### src/rtl/bsg_mul_booth_4_iter_if.sv
// bsg_mul_booth_4_iter_if
//   Bundles the operand handshake (valid/ready) and the product handshake
//   (valid/yumi) of the iterative Booth multiplier into one port.
//
//   Ports (signal names are from the multiplier's point of view):
//     v_i      operands valid            ready_o  multiplier can accept
//     a_i      multiplicand              b_i      multiplier
//     signed_i 1: two's complement, 0: unsigned
//     v_o      product valid             yumi_i   consumer takes product
//     z_o      2*width_p product
//
//   Modports: master = producer/consumer side, slave = multiplier side.
interface bsg_mul_booth_4_iter_if #(
  parameter int width_p = 32
);
  logic                   v_i;
  logic                   ready_o;
  logic [width_p-1:0]     a_i;
  logic [width_p-1:0]     b_i;
  logic                   signed_i;
  logic                   v_o;
  logic                   yumi_i;
  logic [2*width_p-1:0]   z_o;

  modport master (
    output v_i, a_i, b_i, signed_i, yumi_i,
    input  ready_o, v_o, z_o
  );

  modport slave (
    input  v_i, a_i, b_i, signed_i, yumi_i,
    output ready_o, v_o, z_o
  );
endinterface

### src/rtl/bsg_mul_booth_4_iter.sv
// bsg_mul_booth_4_iter
//   Iterative radix-4 Booth multiplier. One operation in flight at a time:
//   operands are accepted on v_i & ready_o, pp_per_cycle_p Booth digits are
//   accumulated per CALC cycle, and the product is held on z_o with v_o=1
//   until the consumer asserts yumi_i. A new operation may be accepted in the
//   same cycle the previous product is taken.
//
//   Ports:
//     clk_i      clock
//     reset_n_i  asynchronous active-low reset
//     bus        slave modport of bsg_mul_booth_4_iter_if (operand and
//                product handshakes, operands, product)
module bsg_mul_booth_4_iter #(
  parameter int width_p        = 32,
  parameter int pp_per_cycle_p = 1
) (
  input logic                    clk_i,
  input logic                    reset_n_i,
  bsg_mul_booth_4_iter_if.slave  bus
);

  localparam int D  = (width_p + 2) / 2;
  localparam int N  = (D + pp_per_cycle_p - 1) / pp_per_cycle_p;
  localparam int CW = (N > 1) ? $clog2(N) : 1;
  localparam int PW = 2 * width_p;

  typedef enum logic [1:0] {IDLE, CALC, DONE} state_e;

  state_e             r_state;
  logic [CW-1:0]      r_cnt;
  logic [PW-1:0]      r_acc;
  logic [width_p:0]   r_a;
  logic [width_p+2:0] r_b;

  logic               w_ready;
  logic               w_accept;
  logic               w_ext_a;
  logic               w_ext_b;
  logic [PW-1:0]      w_sum;
  logic [PW-1:0]      w_mcand;
  logic [PW-1:0]      w_pp;
  logic [2:0]         w_grp;
  int                 w_j;

  // ready_o is combinational on yumi_i so a product can be retired and the
  // next operands taken in the same cycle; gating with reset_n_i keeps it
  // low while reset is held.
  assign w_ready  = reset_n_i & ((r_state == IDLE) | ((r_state == DONE) & bus.yumi_i));
  assign w_accept = bus.v_i & w_ready;
  assign w_ext_a  = bus.signed_i & bus.a_i[width_p-1];
  assign w_ext_b  = bus.signed_i & bus.b_i[width_p-1];

  assign bus.ready_o = w_ready;
  assign bus.v_o     = (r_state == DONE);
  assign bus.z_o     = r_acc;

  // Sum of this cycle's Booth partial products. The multiplicand is
  // sign-extended to the full product width so that every partial product,
  // including negated ones, is correct modulo 2^(2*width_p). Digits beyond
  // the last one (only possible in the final iteration) contribute nothing.
  always_comb begin
    w_sum   = '0;
    w_pp    = '0;
    w_grp   = '0;
    w_j     = 0;
    w_mcand = {{(width_p-1){r_a[width_p]}}, r_a};
    for (int k = 0; k < pp_per_cycle_p; k++) begin
      w_j = int'(r_cnt) * pp_per_cycle_p + k;
      if (w_j < D) begin
        w_grp = 3'(r_b >> (2 * w_j));
        case (w_grp)
          3'b001, 3'b010: w_pp = w_mcand;
          3'b011:         w_pp = w_mcand << 1;
          3'b100:         w_pp = PW'(0) - (w_mcand << 1);
          3'b101, 3'b110: w_pp = PW'(0) - w_mcand;
          default:        w_pp = '0;
        endcase
        w_sum = w_sum + (w_pp << (2 * w_j));
      end
    end
  end

  // Control FSM and datapath registers. Operands are captured with their
  // extension bits (and the Booth guard bit below b) at accept, so signed_i
  // only matters in that cycle.
  always_ff @(posedge clk_i or negedge reset_n_i) begin
    if (!reset_n_i) begin
      r_state <= IDLE;
      r_cnt   <= '0;
      r_acc   <= '0;
      r_a     <= '0;
      r_b     <= '0;
    end else begin
      case (r_state)
        CALC: begin
          r_acc <= r_acc + w_sum;
          r_cnt <= r_cnt + CW'(1);
          if (r_cnt == CW'(N - 1)) begin
            r_state <= DONE;
          end
        end
        DONE: begin
          if (bus.yumi_i && !w_accept) begin
            r_state <= IDLE;
          end
        end
        default: ;
      endcase
      if (w_accept) begin
        r_a     <= {w_ext_a, bus.a_i};
        r_b     <= {w_ext_b, w_ext_b, bus.b_i, 1'b0};
        r_acc   <= '0;
        r_cnt   <= '0;
        r_state <= CALC;
      end
    end
  end

endmodule

### src/flat_wrapper.sv
// flat-port wrapper written by rule: the top's interface ports become plain ports
module bsg_mul_booth_4_iter_flat 
#(
  parameter int width_p        = 32,
  parameter int pp_per_cycle_p = 1
)
  (clk_i, reset_n_i, bus_v_i, bus_a_i, bus_b_i, bus_signed_i, bus_yumi_i, bus_ready_o, bus_v_o, bus_z_o);
  bsg_mul_booth_4_iter_if #(.width_p(width_p)) bus_i ();
  input logic clk_i;
  input logic reset_n_i;
  input wire logic [$bits(bus_i.v_i)-1:0] bus_v_i;
  input wire logic [$bits(bus_i.a_i)-1:0] bus_a_i;
  input wire logic [$bits(bus_i.b_i)-1:0] bus_b_i;
  input wire logic [$bits(bus_i.signed_i)-1:0] bus_signed_i;
  input wire logic [$bits(bus_i.yumi_i)-1:0] bus_yumi_i;
  output wire logic [$bits(bus_i.ready_o)-1:0] bus_ready_o;
  output wire logic [$bits(bus_i.v_o)-1:0] bus_v_o;
  output wire logic [$bits(bus_i.z_o)-1:0] bus_z_o;
  assign bus_i.v_i = bus_v_i;
  assign bus_i.a_i = bus_a_i;
  assign bus_i.b_i = bus_b_i;
  assign bus_i.signed_i = bus_signed_i;
  assign bus_i.yumi_i = bus_yumi_i;
  assign bus_ready_o = bus_i.ready_o;
  assign bus_v_o = bus_i.v_o;
  assign bus_z_o = bus_i.z_o;
  bsg_mul_booth_4_iter #(.width_p(width_p), .pp_per_cycle_p(pp_per_cycle_p)) u_core (.clk_i(clk_i), .reset_n_i(reset_n_i), .bus(bus_i));
endmodule
### config.mk
export PLATFORM = asap7
export DESIGN_NAME = bsg_mul_booth_4_iter_flat
export DESIGN_NICKNAME = d
export VERILOG_FILES = /design/src/rtl/bsg_mul_booth_4_iter_if.sv /design/src/rtl/bsg_mul_booth_4_iter.sv /design/src/flat_wrapper.sv
export SDC_FILE = /design/constraint.sdc
export NUM_CORES = 1
export LEC_CHECK = 0
export BUFFER_PORTS_ARGS = -buffer_cell BUFx2_ASAP7_75t_R
export CAP_MARGIN = 0
export CORE_ASPECT_RATIO = 1.5
export CORE_MARGIN = 1
export CORE_UTILIZATION = 45
export CORNER = BC
export CTS_BUF_LIST = BUFx8_ASAP7_75t_R BUFx16f_ASAP7_75t_R
export CTS_CLUSTER_DIAMETER = 40
export DETAILED_ROUTE_END_ITERATION = 12
export PLACE_DENSITY = 0.69
export SYNTH_ARGS = -nofsm -noshare
export SYNTH_HDL_FRONTEND = slang
export SYNTH_SLANG_ARGS = --single-unit
### constraint.sdc
# times in ps, capacitances in fF
create_clock -name clk_i -period 610 [get_ports clk_i]
set_input_delay 61 -clock clk_i [delete_from_list [all_inputs] [get_ports clk_i]]
set_output_delay 61 -clock clk_i [all_outputs]
set_load 10 [all_outputs]
=== Yosys cells after proc, flatten, opt, wreduce, memory -nomap -nowiden ===
Cells that the tools add are included.

* Register bits after elaboration: 137
* Word-level logic and storage cells: 48

* $add $sub $neg: 4
* Magnitude comparators: 1
* Equality and inequality tests: 11
* Shifts and indexed selects: 2
* Mux-type cells: 11
* Bitwise gates (word level): 6
* Reduce and logical (&&, ||, !) cells: 8

{| class="wikitable"
|+ Operator list
! cell !! number
|-
| two-way mux 64 bit || 4
|-
| case mux 64 bit (4 select lines) || 1
|-
| adder 64 bit || 1
|-
| left shift 64 x 6 -> 64 bit || 1
|-
| >> shifter 35 x 6 -> 3 bit || 1
|-
| subtractor 1 x 34 -> 35 bit, first input constant || 1
|-
| subtractor 1 x 33 -> 34 bit, first input constant || 1
|-
| two-way mux 5 bit || 2
|-
| == test 3 bit, second input constant || 3
|-
| == test 3 x 2 -> 1 bit, second input constant || 2
|-
| two-way mux 2 bit || 3
|-
| != test 3 x 1 -> 1 bit, second input constant || 2
|-
| adder 5 x 1 -> 5 bit, second input constant || 1
|-
| AND 1 bit || 5
|-
| == test 5 bit, second input constant || 1
|-
| less-than comparator 5 bit, second input constant || 1
|-
| case mux 2 bit (2 select lines) || 1
|-
| OR reduction 2 bit || 2
|-
| == test 3 x 1 -> 1 bit, second input constant || 1
|-
| AND reduction 3 bit || 1
|-
| nonzero test 3 bit || 1
|-
| == test 2 x 1 -> 1 bit, second input constant || 1
|-
| == test 2 bit, second input constant || 1
|-
| logical NOT 2 bit || 1
|-
| 4 further kinds || 4
|}

=== Depth between registers and ports, before layout ===
Gate-level depths: netlist of the first run.

* Depth in word-level cells: 10
* Gate-level depth with buffers: 27

=== Worst setup path before layout of the first run ===
No wires, ideal clock.

* Path kind: register to register
* From: register u_core.r_cnt[1]
* To: register u_core.r_acc[34] (netlist: u_core.bus.z_o[34])
* Arrival: 583.2 ps
* Required time: 594.9 ps
* Setup slack: 11.7 ps
* Cell stages (with the launch flop): 28
* Cells stage by stage: DFFASRHQNx1 -> BUFx6f -> AND2x4 -> AOI21x1 -> AO221x1 -> BUFx3 -> NAND3x1 -> AOI221x1 -> AO221x1 -> BUFx6f -> BUFx6f -> AO32x1 -> OR4x2 -> NAND3x1 -> MAJx2 -> FAx1 -> INVx1 -> MAJx2 -> AOI22x1 -> AO211x2 -> AND4x1 -> OA211x2 -> OR3x2 -> NAND3x1 -> AND2x2 -> XNOR2x2 -> OA211x2 -> AOI21x1

* Longest elaborated chain between the ends: 10
* Elaborated cells between the ends (all ways): 17
* Classes of those cells: 1 x add/sub; 1 x order compare; 6 x eq/ne; 2 x shift; 5 x mux; 2 x reduce/logical

{| class="wikitable"
|+ RTL lines
! element !! RTL line !! text
|-
| start: declaration || bsg_mul_booth_4_iter.sv:30 || <nowiki>logic [CW-1:0] r_cnt;</nowiki>
|-
| start signal: assignment || bsg_mul_booth_4_iter.sv:97 || <nowiki>r_cnt <= r_cnt + CW'(1);</nowiki>
|-
| >> shifter 35 x 6 -> 3 bit || bsg_mul_booth_4_iter.sv:70 || <nowiki>w_grp = 3'(r_b >> (2 * w_j));</nowiki>
|-
| == test 3 bit, or another cell as far along || bsg_mul_booth_4_iter.sv:71 || <nowiki>case (w_grp)</nowiki>
|-
| OR reduction 2 bit || bsg_mul_booth_4_iter.sv:71 ||
|-
| case mux 64 bit (4 select lines) || bsg_mul_booth_4_iter.sv:71 ||
|-
| two-way mux 64 bit || bsg_mul_booth_4_iter.sv:69 || <nowiki>if (w_j < D) begin</nowiki>
|-
| left shift 64 x 6 -> 64 bit || bsg_mul_booth_4_iter.sv:78 || <nowiki>w_sum = w_sum + (w_pp << (2 * w_j));</nowiki>
|-
| two-way mux 64 bit * || bsg_mul_booth_4_iter.sv:69 ||
|-
| adder 64 bit * || bsg_mul_booth_4_iter.sv:96 || <nowiki>r_acc <= r_acc + w_sum;</nowiki>
|-
| two-way mux 64 bit * || bsg_mul_booth_4_iter.sv:94 || <nowiki>case (r_state)</nowiki>
|-
| two-way mux 64 bit * || bsg_mul_booth_4_iter.sv:109 || <nowiki>if (w_accept) begin</nowiki>
|-
| end signal: assignment || bsg_mul_booth_4_iter.sv:96 ||
|-
| end: declaration || bsg_mul_booth_4_iter.sv:31 || <nowiki>logic [PW-1:0] r_acc;</nowiki>
|}

Mark *: on every way between the ends. The rest lies on a longest branch, timed or not. The select of a mux whose other input is x is not followed.
A chain may end at the register's enable or synchronous reset.

=== Worst setup path after layout of the first run ===
* From: register u_core.r_cnt[1]
* To: register u_core.r_acc[42] (netlist: u_core.bus.z_o[42])

The elaborated chain is that of the path after synthesis.

==> impl_metrics.env, run 1 <==
export IMPL_syn_inst=2358
export IMPL_initial_core_util=0.452
export IMPL_path_cells="BUFx6f > BUFx6f > NAND2x1 > OA211x2 > AO21x2 > OR3x2 > AOI21x1 > AO221x2 > BUFx3 > AO32x1 > BUFx3 > OR3x1 > AOI221x1 > OR4x1 > XNOR2x2 > AND3x2 > AND4x1 > OA211x2 > OR3x2 > AND5x1 > OR2x2 > XNOR2x2 > OAI21x1 > OA21x2"
export IMPL_fin_skew_ps=8.47
export IMPL_end_kind="flop"
export IMPL_port_buffers=134
export IMPL_fin_util=0.556
export IMPL_wl_m3_mm=5.10
export IMPL_cts_root_buf="BUFx8"
export IMPL_syn_to_final_growth_pct=23.0
export IMPL_core_area_sq_um=644
export IMPL_num_rows=115
export IMPL_required_ps=655
export IMPL_m2Wirelength_mm=2.84
export IMPL_crit_path_start_kind="flop"
export IMPL_layout_setup_ws_ps=-10.3
export IMPL_place_hpwl_mm=7.92
export IMPL_track_usage=0.152
export IMPL_wl_m4_um=912
export IMPL_power_density_nw_per_um2=2050
export IMPL_cp_top_family="simple AND/OR/NAND/NOR gates"
export IMPL_relSlewSlack=0.230
export IMPL_n_antenna_cell=0
export IMPL_setup_worst_path_class="reg -> reg"
export IMPL_synthTopCellsByCount="AO21x1 (273), AND3x1 (191), AND2x2 (171), DFFASRHQNx1 (137), INVx1 (133)"
export IMPL_tritoncts="done"
export IMPL_synth_compound_area_frac=0.380
export IMPL_h_tree_depth=4
export IMPL_violations="negative setup slack"
export IMPL_synth_warnings=1
export IMPL_clkTransAtPathRegs_ps=11
export IMPL_slowest_delay_ps=50
export IMPL_timing_final_crit_share=1.02
export IMPL_drtPass1Iterations=4
export IMPL_first_iter_violations=695
export IMPL_first_global_vias=24900
export IMPL_grt_pass1_wl_mm=14.1
export IMPL_wl_mm=9.80
export IMPL_hold_violations=0
export IMPL_worst_pin_slew_ps=246
export IMPL_critPathMaxFanout=9
export IMPL_synthTopCellsByArea="DFFASRHQNx1 (18%), AO21x1 (8.2%), XNOR2x2 (5.9%), AND3x1 (5.7%), AND2x2 (5.1%)"
export IMPL_ys_types=60
export IMPL_cts_sinks=137
export IMPL_ys_async_sr_fraction=1.00
export IMPL_hold_class="in -> reg"
export IMPL_ant_nets=0
export IMPL_final_max_slew_viol_count=0
export IMPL_grt_overflow_total=0
export IMPL_crit_buf_inv=4
export IMPL_synth_most_common_cell="AO21x1"
export IMPL_cts_made_buffers=17
export IMPL_wire_per_inst_um=3.03
export IMPL_synth_flop_cell="DFFASRHQNx1"
export IMPL_cap_violations=0
export IMPL_rsz0062_at_grt="yes"
export IMPL_avgViaCountPerCell=8.60
export IMPL_irDropWorstVdd_v=0.00243
export IMPL_worst_skew_pair_late_latency_ps=66
export IMPL_nets=3056
export IMPL_ys_seq_area_frac=0.178
export IMPL_die_area_sq_um=755
export IMPL_holdWs_ps=9.63
export IMPL_setup_viol=12
export IMPL_die_h_um=33.1
export IMPL_yosys_area_share_simple=0.289
export IMPL_grt_max_degree=63
export IMPL_yosysTopAreaCell="DFFASRHQNx1"
export IMPL_synth_xor_area_frac=0.0701
export IMPL_drc_errors=0
export IMPL_cpMaxStageDelayCell="DFFASRHQNx1"
export IMPL_num_vias=27800
export IMPL_synth_area_sq_um=291
export IMPL_rrSetupSlack_ps=-10
export IMPL_outcome="complete, but fails checks"
export IMPL_clock_path_buffers=2
export IMPL_fin_crit_ps=620
export IMPL_avgSynthCellArea_sq_um=0.123
export IMPL_ys_ff_latch=137
export IMPL_leakagePower_nw=288
export IMPL_synth_comb_area_leader="compound AO/OA/AOI/OAI gates"
export IMPL_post_route_cell_area_sq_um=358
export IMPL_dpl_instance_area_sq_um=340
export IMPL_place_congestion=0.709
export IMPL_fmax_ghz=1.61
export IMPL_io_pins=135
export IMPL_drive_gt1_frac=0.471
export IMPL_synth_top_cell_area_share=0.178
export IMPL_cp_data_arrival_time_ps=666
export IMPL_yosys_area_share_adder=0.0192
export IMPL_die_x_um=22.8
per-layer routing:
| layer | vias to the layer above | GRT usage | share of wire |
|---|---|---|---|
| M7 | - | 0.0121 | 0.0093 |
| M6 | 16 | 0.000335 | 0.00020 |
| M5 | 16 | 0.0858 | 0.087 |
| M4 | 419 | 0.0251 | 0.093 |
| M3 | 2175 | 0.330 | 0.52 |
| M2 | 15100 | 0.288 | 0.29 |
| M1 | 10000 | - | - |
worst reg2reg max path, stage by stage (launching register included):
cell and delay (ps):
DFFASRHQNx1 50, BUFx6f 20, BUFx6f 18, NAND2x1 6
OA211x2 26, AO21x2 22, OR3x2 30, AOI21x1 17
AO221x2 34, BUFx3 17, AO32x1 22, BUFx3 19
OR3x1 16, AOI221x1 32, OR4x1 41, XNOR2x2 24
AND3x2 27, AND4x1 29, OA211x2 26, OR3x2 21
AND5x1 32, OR2x2 17, XNOR2x2 27, OAI21x1 9
OA21x2 20
area by class of cell:
| class | count | area, sq um |
|---|---|---|
| Clock buffer | 17 | 5.31 |
| Clock inverter | 15 | 3.62 |
| Fill cell | 3435 | 286 |
| Inverter | 134 | 5.90 |
| Multi-Input combinational cell | 1932 | 223 |
| Sequential cell | 137 | 51.9 |
| Tap cell | 230 | 6.71 |
| Tie cell | 137 | 5.99 |
| Timing Repair Buffer | 627 | 55.4 |
cells by family (layout without fill, tap and decap cells):
group,count (synthesis),count (layout)
AND/OR/NAND/NOR,878,878
AO/OA/AOI/OAI,882,885
buffers and inverters,291,793
other,1,137
XOR/XNOR,127,127
adder cells (fa/ha/maj),42,42
flip-flops,137,137
metrics by stage:
stage / setup TNS (ps) / total power, mW / instances / worst slack [ps]
after CTS: -36.1 / 0.742 / 3214 / -8.96
after floorplan: 0 / 0.239 / 2494 / 11.7
after global routing: -122 / 0.754 / 3229 / -12.8
after global placement: -16.6 / 0.256 / 3125 / -4.21
after detailed placement: -111 / 0.257 / 3125 / -11.9
final: -50.3 / 0.735 / 3229 / -10.3
final timing paths:
kind / from / depth (start not counted) / endpoint
worst max-delay path: u_core.r_cnt[1] / 24 / u_core.bus.z_o[42]
worst min-delay path: bus_a_i[28] / 2 / u_core.r_a[28]
worst max register to register: u_core.r_cnt[1] / 24 / u_core.bus.z_o[42]
worst min register to register: u_core.bus.z_o[57] / 1 / u_core.bus.z_o[57]
max in group asynchronous: reset_n_i / 3 / u_core.bus.z_o[6]
min in group asynchronous: reset_n_i / 2 / u_core.r_a[11]
cells in the final DEF, fill, tap and decap left out, types with 29 or more instances in the layout:
cell type,instances
BUFx3,421
AO21x1,257
AND3x1,188
AND2x2,167
BUFx2,156
DFFASRHQNx1,137
TIEHIx1,137
INVx1,131
XNOR2x2,107
OA21x2,106
NAND2x1,99
OR3x1,92
OAI21x1,75
NOR2x1,69
AND4x1,68
AOI21x1,60
OA211x2,54
BUFx6f,48
AO221x1,46
MAJx2,41
OR2x2,37
OA31x2,37
AO32x1,35
AO31x2,34
OR4x1,29
timing repair:
item / 4_1_cts / 5_1_grt
endpoints found under the hold margin: 27 / 0
gates cloned: 9 / 0
pin swaps: 62 / 43
hold buffers: 21 / 0
setup endpoints to repair: 36 / 28
resized for setup: 54 / 24
setup buffers: 27 / 15
registers in the layout, summed over array words and instances (netlist names):
| name | flops |
|---|---|
| u_core.bus.z_o | 64 |
| u_core.r_a | 33 |
| u_core.r_b | 33 |
| u_core.r_cnt | 5 |
| u_core.r_state | 2 |
power breakdown:
part / internal [mW] / switching, mW
clock network: 0.275 / 0.206
registers: 0.224 / 0
logic: 0.0102 / 0.0201
Note: power is estimated with default switching activity, not from simulation.
==> inputs of run 2 (changes only) <==
--- a/config.mk
+++ b/config.mk
@@ -9,12 +9,12 @@
 export CAP_MARGIN = 0
 export CORE_ASPECT_RATIO = 1.5
 export CORE_MARGIN = 1
-export CORE_UTILIZATION = 45
+export CORE_UTILIZATION = 50
 export CORNER = BC
 export CTS_BUF_LIST = BUFx8_ASAP7_75t_R BUFx16f_ASAP7_75t_R
 export CTS_CLUSTER_DIAMETER = 40
 export DETAILED_ROUTE_END_ITERATION = 12
-export PLACE_DENSITY = 0.69
+export PLACE_DENSITY = 0.75
 export SYNTH_ARGS = -nofsm -noshare
 export SYNTH_HDL_FRONTEND = slang
 export SYNTH_SLANG_ARGS = --single-unit
==> run 2 against run 1 <==
Largest cell class unchanged. Clock power is essentially flat. Critical path type unchanged. Global-route usage grew 1.2 points. Total power shrank 0.40%. The run still ends with negative setup slack unresolved. Highest routed layer unchanged. Register-to-register slack gained 2 ps.
==> impl_metrics.env, run 2 (same netlist as run 1, synthesis figures left out) <==
export IMPL_drc_errors=0
export IMPL_clkTransAtPathRegs_ps=12
export IMPL_slowest_delay_ps=43
export IMPL_final_max_slew_viol_count=0
export IMPL_drtPass1Iterations=5
export IMPL_worst_skew_pair_late_latency_ps=70
export IMPL_cts_root_buf="BUFx8"
export IMPL_fin_util=0.615
export IMPL_nFillCells=2971
export IMPL_first_iter_violations=758
export IMPL_initial_core_util=0.503
export IMPL_h_tree_depth=4
export IMPL_first_global_vias=25000
export IMPL_outcome="complete, but fails checks"
export IMPL_leakagePower_nw=284
export IMPL_drive_gt1_frac=0.464
export IMPL_cts_sinks=137
export IMPL_place_congestion=0.714
export IMPL_timing_final_crit_share=1.01
export IMPL_path_depth=25
export IMPL_cts_made_buffers=17
export IMPL_mostFrequentLayoutCells="BUFx3 (395), AO21x1 (264), AND3x1 (185)"
export IMPL_dp_cells=3071
export IMPL_cp_data_arrival_time_ps=665
export IMPL_hold_violations=0
export IMPL_grtUsagem3=0.358
export IMPL_gr_max_usage_layer="M3"
export IMPL_avgViaCountPerCell=8.86
export IMPL_crit_path_start_kind="flop"
export IMPL_end_kind="flop"
export IMPL_syn_to_final_growth_pct=22.2
export IMPL_final_common_cell="BUFx3"
export IMPL_die_area_sq_um=685
export IMPL_fin_crit_ps=619
export IMPL_n_antenna_cell=0
export IMPL_cpMaxStageDelayCell="DFFASRHQNx1"
export IMPL_rrSetupSlack_ps=-9
export IMPL_wire_per_inst_um=3.09
export IMPL_use_m2=0.299
export IMPL_core_area_sq_um=578
export IMPL_nets=3024
export IMPL_worst_pin_slew_ps=233
export IMPL_critPathMaxFanout=6
export IMPL_place_hpwl_mm=7.92
export IMPL_ant_nets=0
export IMPL_track_usage=0.164
export IMPL_die_x_um=21.7
export IMPL_relSlewSlack=0.272
export IMPL_tritoncts="done"
export IMPL_multi_input_area_sq_um=224
export IMPL_crit_start="u_core.r_cnt[1]"
export IMPL_required_ps=657
export IMPL_r2r_end="u_core.bus.z_o[52]"
export IMPL_grt_pass1_wl_mm=14.0
export IMPL_clock_path_buffers=2
export IMPL_final_cells=3185
export IMPL_layout_setup_ws_ps=-8.67
export IMPL_fmax_ghz=1.62
export IMPL_num_vias=28200
export IMPL_hold_class="in -> async"
export IMPL_die_h_um=31.5
export IMPL_rsz0062_at_grt="yes"
export IMPL_use_m4=0.0315
export IMPL_grt_overflow_total=0
export IMPL_irDropWorstVdd_v=0.00260
export IMPL_cp_top_family="compound AO/OA/AOI/OAI gates"
export IMPL_power_density_nw_per_um2=2060
export IMPL_path_common_cell="BUFx6f"
export IMPL_num_rows=109
export IMPL_violations="negative setup slack"
export IMPL_cap_violations=0
export IMPL_crit_buf_inv=5
export IMPL_r2r_cells=25
export IMPL_fin_skew_ps=11.7
export IMPL_setup_worst_path_class="reg -> reg"
export IMPL_wl_mm=9.85
export IMPL_critPathCapture="u_core.bus.z_o[52]"
export IMPL_largest_reg_flops=64
export IMPL_grt_max_degree=63
export IMPL_seqCellArea_sq_um=51.9
export IMPL_port_buffers=134
export IMPL_setup_viol=16
export IMPL_r2r_start="u_core.r_cnt[1]"
export IMPL_io_pins=135
[run 2: changes by cell type in the layout (fill, tap and decap cells not counted), moves of 3 or more]
cell,delta
BUFx6f,-10
AND2x2,-6
BUFx12f,+3
CKINVDCx6p67,-3
AND3x1,-3
BUFx3,-26
AO21x2,-7
AO21x1,+7
AND3x4,+4
AND2x4,+6
[run 2: power breakdown]
part / total, mW / switching, mW / internal (mW)
Combinational: 0.0301 / 0.0198 / 0.0101
Clock: 0.479 / 0.203 / 0.276
Sequential: 0.224 / 0 / 0.224
Total: 0.732 / 0.223 / 0.510
[run 2: how the worst min path moves through the flow]
| stage | to | slack, ps | cells after the start |
|---|---|---|---|
| 2_1_floorplan | u_core.bus.z_o[58] | 41 | 1 |
| 3_3_place_gp | u_core.bus.z_o[58] | 43 | 1 |
| 3_5_place_dp | u_core.bus.z_o[58] | 43 | 1 |
| 4_1_cts | u_core.r_state[0] | 3 | 1 |
| 5_1_grt | u_core.r_a[11] | 3 | 1 |
| 6_report | u_core.r_a[11] | 5 | 1 |
[run 2: worst register-to-register path: cells and delay by family (launching register included)]
family,cells,stage delay [ps]
AOI/OAI and AO/OA,13,320
buffers and inverters,5,93
xor gates and xnor gates,1,27
and+or+nand+nor,6,114
DFF,1,43
[run 2: per-layer routing]
metal / wire [um] / vias to the layer above
M1: - / 9951
M2: 2660 / 15000
M3: 5060 / 2635
M4: 1080 / 566
M5: 933 / 32
M6: 13 / 20
M7: 109 / -
[run 2: what timing repair did]
item,in CTS,in global routing
hold buffers,21,0
endpoints found under the hold margin,21,0
cloned,2,6
setup buffers,8,45
pin swaps,38,99
gates resized for setup,35,63
endpoints found under the setup margin,35,34
[run 2: stage by stage]
| step | hold WS, ps | cell area (sq um) | setup WS (ps) | setup TNS, ps | power (mW) |
|---|---|---|---|---|---|
| after global placement | 42.6 | 336 | -4.78 | -11.5 | 0.256 |
| after CTS | 2.92 | 348 | -2.33 | -10.7 | 0.736 |
| after global routing | 3.43 | 356 | -15.5 | -206 | 0.750 |
| after detailed placement | 43.3 | 336 | -6.12 | -29.1 | 0.256 |
| after floorplan | 41.2 | 297 | 11.7 | 0 | 0.239 |
| final | 4.71 | 356 | -8.67 | -64.2 | 0.732 |
[run 2: cell type report]
type,instances,area share
timing repair buffer,595,0.148
sequential,137,0.146
multi-input combinational,1932,0.630
tie,137,0.0169
inverter,134,0.0167
clock buffer,17,0.0149
tap,218,0.0179
clock inverter,15,0.00931
